`src/rtl/mm_pkg.sv`:
```
// Shared fetch-stage types and constants; PC_READ_OFFSET is also used by
// register_file and execute for R15 semantics.
package mm_pkg;

    typedef enum logic [1:0] {
        FETCH = 2'd0,
        FLUSH = 2'd1
    } fetch_state_t;

    localparam int INSTR_BYTES    = 4;
    localparam int PC_READ_OFFSET = 8;

endpackage

```
`src/rtl/instr_fetch.sv`:
```
// Fetch stage: architectural PC, req/ack fetch from instruction memory and a
// single-entry instruction buffer for decode, with branch redirect and flush.
module instr_fetch
    import mm_pkg::*;
#(
    parameter int                ADDR_W   = 32,
    parameter logic [ADDR_W-1:0] RESET_PC = '0
) (
    input  logic              clk,
    input  logic              rst_n,
    output logic              imem_req,
    output logic [ADDR_W-1:0] imem_addr,
    input  logic              imem_ack,
    input  logic [31:0]       imem_rdata,
    input  logic              stall,
    input  logic              branch_valid,
    input  logic [ADDR_W-1:0] branch_target,
    output logic              instr_valid,
    output logic [31:0]       instr,
    output logic [ADDR_W-1:0] instr_pc,
    output logic [ADDR_W-1:0] pc_plus8
);

    fetch_state_t      r_state;
    fetch_state_t      w_state_nxt;
    logic [ADDR_W-1:0] r_pc;
    logic [ADDR_W-1:0] r_req_addr;
    logic              r_pending;
    logic              r_valid;
    logic [31:0]       r_instr;
    logic [ADDR_W-1:0] r_instr_pc;
    logic [ADDR_W-1:0] r_pc_plus8;

    logic              w_req;
    logic [ADDR_W-1:0] w_addr;
    logic              w_fire;
    logic [ADDR_W-1:0] w_target;

    assign w_target = branch_target & ~ADDR_W'(3);
    assign w_fire   = w_req && imem_ack;

    // A raised request keeps its address until acked, whatever stall or
    // branch_valid do; FLUSH only exists to swallow that stale ack.
    always_comb begin
        w_state_nxt = r_state;
        w_req       = 1'b0;
        w_addr      = r_pc;
        case (r_state)
            FETCH: begin
                w_req  = rst_n && (r_pending || (!branch_valid && (!r_valid || !stall)));
                w_addr = r_pending ? r_req_addr : r_pc;
                if (branch_valid && w_req && !imem_ack)
                    w_state_nxt = FLUSH;
            end
            FLUSH: begin
                w_req  = rst_n;
                w_addr = r_req_addr;
                if (imem_ack)
                    w_state_nxt = FETCH;
            end
            default: w_state_nxt = FETCH;
        endcase
    end

    always_ff @(posedge clk) begin
        if (!rst_n) begin
            r_state    <= FETCH;
            r_pc       <= RESET_PC;
            r_req_addr <= '0;
            r_pending  <= 1'b0;
            r_valid    <= 1'b0;
            r_instr    <= '0;
            r_instr_pc <= '0;
            r_pc_plus8 <= '0;
        end else begin
            r_state   <= w_state_nxt;
            r_pending <= w_req && !imem_ack;
            if (w_req)
                r_req_addr <= w_addr;

            // Branch wins: any ack in the same cycle, or in FLUSH, is dropped.
            if (branch_valid) begin
                r_pc    <= w_target;
                r_valid <= 1'b0;
            end else if (r_state == FETCH && w_fire) begin
                r_instr    <= imem_rdata;
                r_instr_pc <= r_pc;
                r_pc_plus8 <= r_pc + ADDR_W'(PC_READ_OFFSET);
                r_valid    <= 1'b1;
                r_pc       <= r_pc + ADDR_W'(INSTR_BYTES);
            end else if (r_valid && !stall) begin
                r_valid <= 1'b0;
            end
        end
    end

    assign imem_req    = w_req;
    assign imem_addr   = w_addr;
    assign instr_valid = r_valid;
    assign instr       = r_instr;
    assign instr_pc    = r_instr_pc;
    assign pc_plus8    = r_pc_plus8;

endmodule

```
`config.mk`:
```
export PLATFORM = ihp-sg13g2
export DESIGN_NAME = instr_fetch
export DESIGN_NICKNAME = d
export VERILOG_FILES = /design/src/rtl/mm_pkg.sv /design/src/rtl/instr_fetch.sv
export SDC_FILE = /design/constraint.sdc
export NUM_CORES = 1
export LEC_CHECK = 0
export ABC_AREA = 1
export BUFFER_PORTS_ARGS = -buffer_cell sg13g2_buf_2
export CAP_MARGIN = 30
export CORE_ASPECT_RATIO = 0.6
export CORE_UTILIZATION = 59
export CTS_CLUSTER_DIAMETER = 100
export DETAILED_ROUTE_END_ITERATION = 16
export PLACE_DENSITY_LB_ADDON = 0.2
export REMOVE_ABC_BUFFERS = 1
export SETUP_SLACK_MARGIN = 0.2
export SLEW_MARGIN = 10
export SYNTH_ARGS = -nofsm -noshare
export SYNTH_HDL_FRONTEND = slang
export SYNTH_SLANG_ARGS = --single-unit
```
`constraint.sdc`:
```
create_clock -name clk -period 2.48 [get_ports clk]
set_input_delay 0.248 -clock clk [delete_from_list [all_inputs] [get_ports clk]]
set_output_delay 0.248 -clock clk [all_outputs]
set_load 0.02 [all_outputs]
```
==> impl_metrics.py, run 1 <==
metrics = {
    "sta": {
        "finalMaxSlewViolations": 0,
        "fmax_mhz": 500.1,
        "period_share_pct": 80.63,
        "tightest_slew_ns": 0.3529,
        "drv_fanout": 1,
        "max-slew-margin-rel_pct": 85.92,
        "hold_violations": 0,
        "skew_ns": 0.005947,
        "fin_crit_ns": 2.000,
        "layout_setup_ws_ns": 0.4804,
        "finalSetupViolCount": 0,
        "rsz0062_at_grt": "no",
        "timing.setup.tns_ns": 0,
    },
    "clocking": {
        "post-cts-setup-buffer-count": 0,
        "cts_sinks": 156,
        "cts_tree": "done",
        "clk_latency_ns": 0.37,
        "cts_buffers": 49,
        "htreeDepth": 5,
        "cts_max_path_buffers": 3,
        "clkTransAtPathRegs_ns": 0.03,
        "cts_root_buf": "buf_8",
    },
    "global_route": {
        "gr-total-overflow": 0,
        "grtUsageTotal_pct": 12.18,
        "grt_pass1_vias": 7529,
        "antenna_found_initial": 0,
        "grt_max_degree": 17,
        "grt_pass1_wl_um": 52070,
    },
    "yosys": {
        "synth-main-ff-cell": "dfrbpq_1",
        "ys_seq_area_share_pct": 53.02,
        "synthesis.instances": 958,
        "yosys_warnings": 1,
        "synth_most_common_cell": "dfrbpq_1",
        "ys_ff_latch": 156,
        "synthTopCellsByCount": "dfrbpq_1 (156), o21ai_1 (154), a21oi_1 (145)",
        "synthDistinctLibCells": 31,
        "synthTopCellsByArea": "dfrbpq_1 (53%), o21ai_1 (9.7%), a21oi_1 (9.1%)",
        "synth_area_um2": 14420,
        "synth_top_area_cell": "dfrbpq_1",
        "synth_top_area_share_pct": 53.02,
        "synth.avg_cell_area_um2": 15.05,
    },
    "layout": {
        "nNetsFinal": 1440,
        "fillers": 1018,
        "antenna_cells": 0,
        "syn2layout_area_growth_pct": 30.07,
        "stdcell_area_um2": 18750,
        "layout-drive-gt1-share_pct": 18.72,
        "utilization_pct": 79.56,
    },
    "die": {
        "initial_utilization_pct": 61.17,
        "io_pins": 199,
        "nWellTaps": 0,
        "placementRows": 31,
        "die_area_um2": 36960,
        "dieWidth_um": 236.8,
        "die_height_um": 156.1,
        "core_area_um2": 23570,
    },
    "route": {
        "drt_first_pass_iters": 5,
        "wl_um": 34300,
        "vias": 7643,
        "ant_nets": 0,
        "wl_per_cell_um": 24.98,
        "metal2_length_um": 17150,
        "metal4_length_um": 1659,
        "wl_metal3_um": 15460,
        "avgViaCountPerCell": 5.567,
        "dr.first_iter.drc_count": 606,
        "drc": 0,
    },
    "critical_path": {
        "r2r-start": "r_state[0]",
        "cp.required_ns": 2.23,
        "path_common_cell": "buf_1",
        "critical-path-max-stage-delay_ns": 0.19,
        "worst_path_dominant_cell_family": "buffers and inverters",
        "path_class": "reg -> out",
        "r2r_setup_slack_ns": 0.89,
        "worstSetupStartpointType": "flip-flop",
        "cp.arrival_ns": 1.75,
        "critical_path.max_fanout": 6,
        "path_buf_inv": 6,
        "critPathCaptureType": "output port",
        "path_cells": "or2_1 > buf_1 > buf_1 > buf_1 > buf_1 > buf_1 > nand2_1 > o21ai_1 > buf_2",
        "crit_start": "r_state[0]",
        "crit_slowest_cell": "dfrbpq_1",
    },
    "worst_hold_path": {
        "hold_path_class": "in -> reg",
        "hp-start": "imem_rdata[14]",
    },
    "run": {
        "cap_violations": 0,
    },
    "run_status": {
        "violations": "fanout limit",
        "status": "finished, violations left",
    },
    "power": {
        "leakagePower_nw": 421.7,
        "power.total_mw": 6.981,
        "ir_drop_mv": 8.031,
        "power_density_nw_per_um2": 372.3,
    },
    "place": {
        "globalplace.congestion": 0.5184,
        "portBuffers": 192,
        "dp_hpwl_um": 26660,
        "dpl_cell_area_um2": 17210,
        "dp_slack_ns": 0.7245,
    },
}
==> final timing paths <==
kind,to,cells past startpoint
max,imem_addr[10],9
max reg2reg,instr[19],10
min reg2reg,r_req_addr[0],2
min,instr[14],3
==> placed cells by master, fill, tap and decap left out, drive strengths merged, types with 3 or more instances in the layout <==
| master | netlist | final |
|---|---|---|
| dfrbpq | 156 | 156 |
| tielo | 1 | 4 |
| nand2 | 111 | 111 |
| nor2 | 85 | 85 |
| buf | 76 | 328 |
| nand3 | 24 | 24 |
| xnor2 | 21 | 21 |
| a21oi | 145 | 145 |
| nand2b | 3 | 3 |
| nor3 | 25 | 25 |
| nand4 | 6 | 6 |
| a221oi | 7 | 7 |
| nor2b | 7 | 7 |
| o21ai | 154 | 154 |
| inv | 119 | 123 |
| a22oi | 13 | 13 |
| tiehi | 1 | 156 |
==> per-layer routing <==
metal | global-route usage, % | vias up | share of wire (%)
Metal1 | - | 3949 | -
Metal3 | 19.91 | 282 | 45
Metal4 | 0.2976 | 11 | 4.8
Metal2 | 29.50 | 3401 | 50
Metal5 | 0 | - | 0.079
==> cells by family (layout without fill, tap and decap cells) <==
| family | count (synthesis) | after routing | synth area share, % |
|---|---|---|---|
| AOI/OAI and AO/OA | 320 | 320 | 20.59 |
| and+or+nand+nor | 264 | 264 | 14.50 |
| buffers and inverters | 195 | 452 | 9.679 |
| DFF | 156 | 156 | 53.02 |
| xor gates and xnor gates | 21 | 21 | 2.115 |
| other | 2 | 160 | 0.1007 |
==> tightest hold or removal path: cells and delay by family <==
family                 cells  cell delay [ns]
AO/OA/AOI/OAI              2             0.11
buffers and inverters      1             0.06
==> cell type report <==
class | count | area [um2] | share of cell area, %
timing repair buffer | 280 | 2395 | 12.77
tie | 160 | 1161 | 6.193
sequential | 156 | 7642 | 40.76
multi-input combinational | 605 | 5363 | 28.60
inverter | 119 | 662.3 | 3.532
clock inverter | 4 | 21.77 | 0.1161
clock buffer | 49 | 1504 | 8.022
==> per-stage QoR <==
step / cells / hold WS (ns)
global placement: 1319 / 0.2681
global route: 1373 / 0.05770
floorplan: 1040 / 0.2589
CTS: 1373 / 0.06592
finish: 1373 / 0.08431
detailed placement: 1319 / 0.2726
==> power breakdown <==
| part | total [mW] | internal (mW) | switching [mW] |
|---|---|---|---|
| registers | 3.65 | 3.58 | 0.0652 |
| clock network | 2.79 | 1.92 | 0.871 |
| logic | 0.548 | 0.183 | 0.365 |
| total | 6.98 | 5.68 | 1.30 |
==> sequential cells by signal, summed over array words and instances (netlist names) <==
signal,cells
instr_valid,1
instr_pc,29
instr,32
r_req_addr,32
r_state,1
pc_plus8,30
r_pending,1
r_pc,30
==> repair_timing <==
item                      in CTS  in global routing
gates resized for setup        0                  0
hold endpoints to repair       1                  0
hold buffers                   1                  0
No activity file was read; power rests on OpenSTA's default activity.
==> run 2, diff against run 1 <==
--- a/config.mk
+++ b/config.mk
@@ -9,7 +9,7 @@
 export BUFFER_PORTS_ARGS = -buffer_cell sg13g2_buf_2
 export CAP_MARGIN = 30
 export CORE_ASPECT_RATIO = 0.6
-export CORE_UTILIZATION = 59
+export CORE_UTILIZATION = 55
 export CTS_CLUSTER_DIAMETER = 100
 export DETAILED_ROUTE_END_ITERATION = 16
 export PLACE_DENSITY_LB_ADDON = 0.2
==> constraint.sdc (replaced) <==
create_clock -name clk -period 1.98 [get_ports clk]
set_input_delay 0.198 -clock clk [delete_from_list [all_inputs] [get_ports clk]]
set_output_delay 0.198 -clock clk [all_outputs]
set_load 0.02 [all_outputs]
==> run 2 against run 1 <==
Against the previous run: the run still ends with fanout limit unresolved; sequential share of layout area shrank 0.34 points; clock skew grew 0.0020 ns; routed wire length grew 3.0%; worst setup slack lost 0.15 ns; worst hold slack lost 0.045 ns; clock power grew 24%; critical path depth shrank 1; first-iteration DRC count shrank 25%; largest power group unchanged; sequential power grew 25%; global-route usage shrank 0.36 points; register-to-register slack lost 0.44 ns; final area grew 0.83%; critical endpoint is now imem_addr[11]; largest cell class unchanged.
==> impl_metrics.py, run 2 (synthesis gave the netlist of run 1 again) <==
metrics = {
    "run_status": {
        "status": "finished, violations left",
        "violations": "fanout limit",
    },
    "sta": {
        "layout_setup_ws_ns": 0.3280,
        "timing.setup.tns_ns": 0,
        "fmax_mhz": 605.3,
        "skew_ns": 0.007941,
        "period_share_pct": 83.44,
        "finalMaxSlewViolations": 0,
        "finalSetupViolCount": 0,
        "drv_fanout": 1,
        "tightest_slew_ns": 0.2955,
        "fin_crit_ns": 1.652,
        "max-slew-margin-rel_pct": 88.22,
        "rsz0062_at_grt": "no",
        "hold_violations": 0,
    },
    "critical_path": {
        "critPathCaptureType": "output port",
        "path_class": "reg -> out",
        "cp.arrival_ns": 1.45,
        "path_cells": "or2_2 > buf_8 > buf_2 > buf_2 > buf_4 > nand2_1 > o21ai_1 > buf_2",
        "worstSetupStartpointType": "flip-flop",
        "critical_path.max_fanout": 8,
        "crit_slowest_cell": "dfrbpq_1",
        "cp.required_ns": 1.78,
        "critical-path-max-stage-delay_ns": 0.19,
        "path_common_cell": "buf_2",
    },
    "route": {
        "dr.first_iter.drc_count": 457,
        "vias": 7549,
        "ant_nets": 0,
        "drc": 0,
        "avgViaCountPerCell": 5.451,
        "metal2_length_um": 18350,
        "drt_first_pass_iters": 5,
        "wl_metal3_um": 15880,
        "wl_um": 35310,
        "metal4_length_um": 980,
        "wl_per_cell_um": 25.49,
    },
    "die": {
        "die_height_um": 160.4,
        "dieWidth_um": 244.0,
        "core_area_um2": 25200,
        "io_pins": 199,
        "nWellTaps": 0,
        "die_area_um2": 39140,
        "initial_utilization_pct": 57.21,
        "placementRows": 32,
    },
    "layout": {
        "syn2layout_area_growth_pct": 31.15,
        "fillers": 1169,
        "nNetsFinal": 1452,
        "layout-drive-gt1-share_pct": 19.49,
        "final_common_cell": "buf_2",
        "stdcell_area_um2": 18910,
        "final_cell_mix": "buf_2 (202), dfrbpq_1 (156), tiehi (156), o21ai_1 (154), a21oi_1 (145)",
        "antenna_cells": 0,
    },
    "global_route": {
        "grtUsageTotal_pct": 11.82,
        "grt_pass1_wl_um": 53550,
        "grt_pass1_vias": 7684,
        "antenna_found_initial": 0,
        "grt_max_degree": 17,
        "gr-total-overflow": 0,
    },
    "clocking": {
        "cts_max_path_buffers": 3,
        "htreeDepth": 5,
        "cts_tree": "done",
        "clk_latency_ns": 0.37,
        "cts_buffers": 49,
        "cts_root_buf": "buf_8",
        "clkTransAtPathRegs_ns": 0.03,
        "cts_sinks": 156,
    },
    "worst_hold_path": {
        "hold_path_class": "in -> reg",
    },
    "place": {
        "dpl_cell_area_um2": 17320,
        "dp_hpwl_um": 28270,
        "dp_slack_ns": 0.3095,
        "portBuffers": 192,
        "globalplace.congestion": 0.5213,
    },
    "power": {
        "power_density_nw_per_um2": 462.5,
        "leakagePower_nw": 510.4,
        "ir_drop_mv": 14.86,
        "power.total_mw": 8.744,
    },
    "run": {
        "cap_violations": 0,
    },
}
run 2: final cells by class:
| cell class | instances | area [um2] | share of cell area [%] |
|---|---|---|---|
| repair buffers | 292 | 2549 | 13.48 |
| tie cells | 160 | 1161 | 6.142 |
| inverters | 119 | 662.3 | 3.503 |
| clock inverters | 4 | 21.77 | 0.1152 |
| clock buffers | 49 | 1504 | 7.956 |
| multi-input cells | 605 | 5365 | 28.38 |
| flip-flops and latches | 156 | 7642 | 40.42 |
run 2: power breakdown:
group / internal [mW] / switching [mW]
registers: 4.49 / 0.0793
clock network: 2.40 / 1.07
logic: 0.241 / 0.469
total: 7.13 / 1.62
run 2: what timing repair did:
| item | CTS | global route |
|---|---|---|
| endpoints found under the hold margin | 1 | 0 |
| gates resized for setup | 6 | 4 |
| endpoints found under the setup margin | 8 | 7 |
| pin swaps | 0 | 2 |
| setup buffers | 0 | 2 |
| hold buffers | 1 | 0 |
run 2: path summary, 6_finish.rpt:
path,startpoint,cells after the start,end,slack [ns]
max,r_state[0],8,imem_addr[11],0.33
min,imem_rdata[18],3,instr[18],0.04
max reg2reg,r_state[0],10,instr[6],0.45
min reg2reg,r_req_addr[0],2,r_req_addr[0],0.28
run 2: through the flow:
stage / utilization (%) / hold slack (ns) / std cells
after floorplan: - / 0.2539 / 1040
after global placement: 68.72 / 0.2713 / 1329
after detailed placement: 68.72 / 0.2757 / 1329
after CTS: 74.93 / 0.01256 / 1383
after global routing: 75.03 / 0.01162 / 1385
final: 75.03 / 0.03907 / 1385
run 2: routing by layer:
metal	part of all wire, %	track usage [%]
Metal2	52	28.56
Metal3	45	19.51
Metal5	0.29	0
Metal4	2.8	0.01104
run 2: worst max-delay path, delay by kind of cell (launching register included):
kind,cells,cell delay (ns)
DFF,1,0.19
AOI/OAI and AO/OA,1,0.09
buffers and inverters,5,0.61
and+or+nand+nor,2,0.19
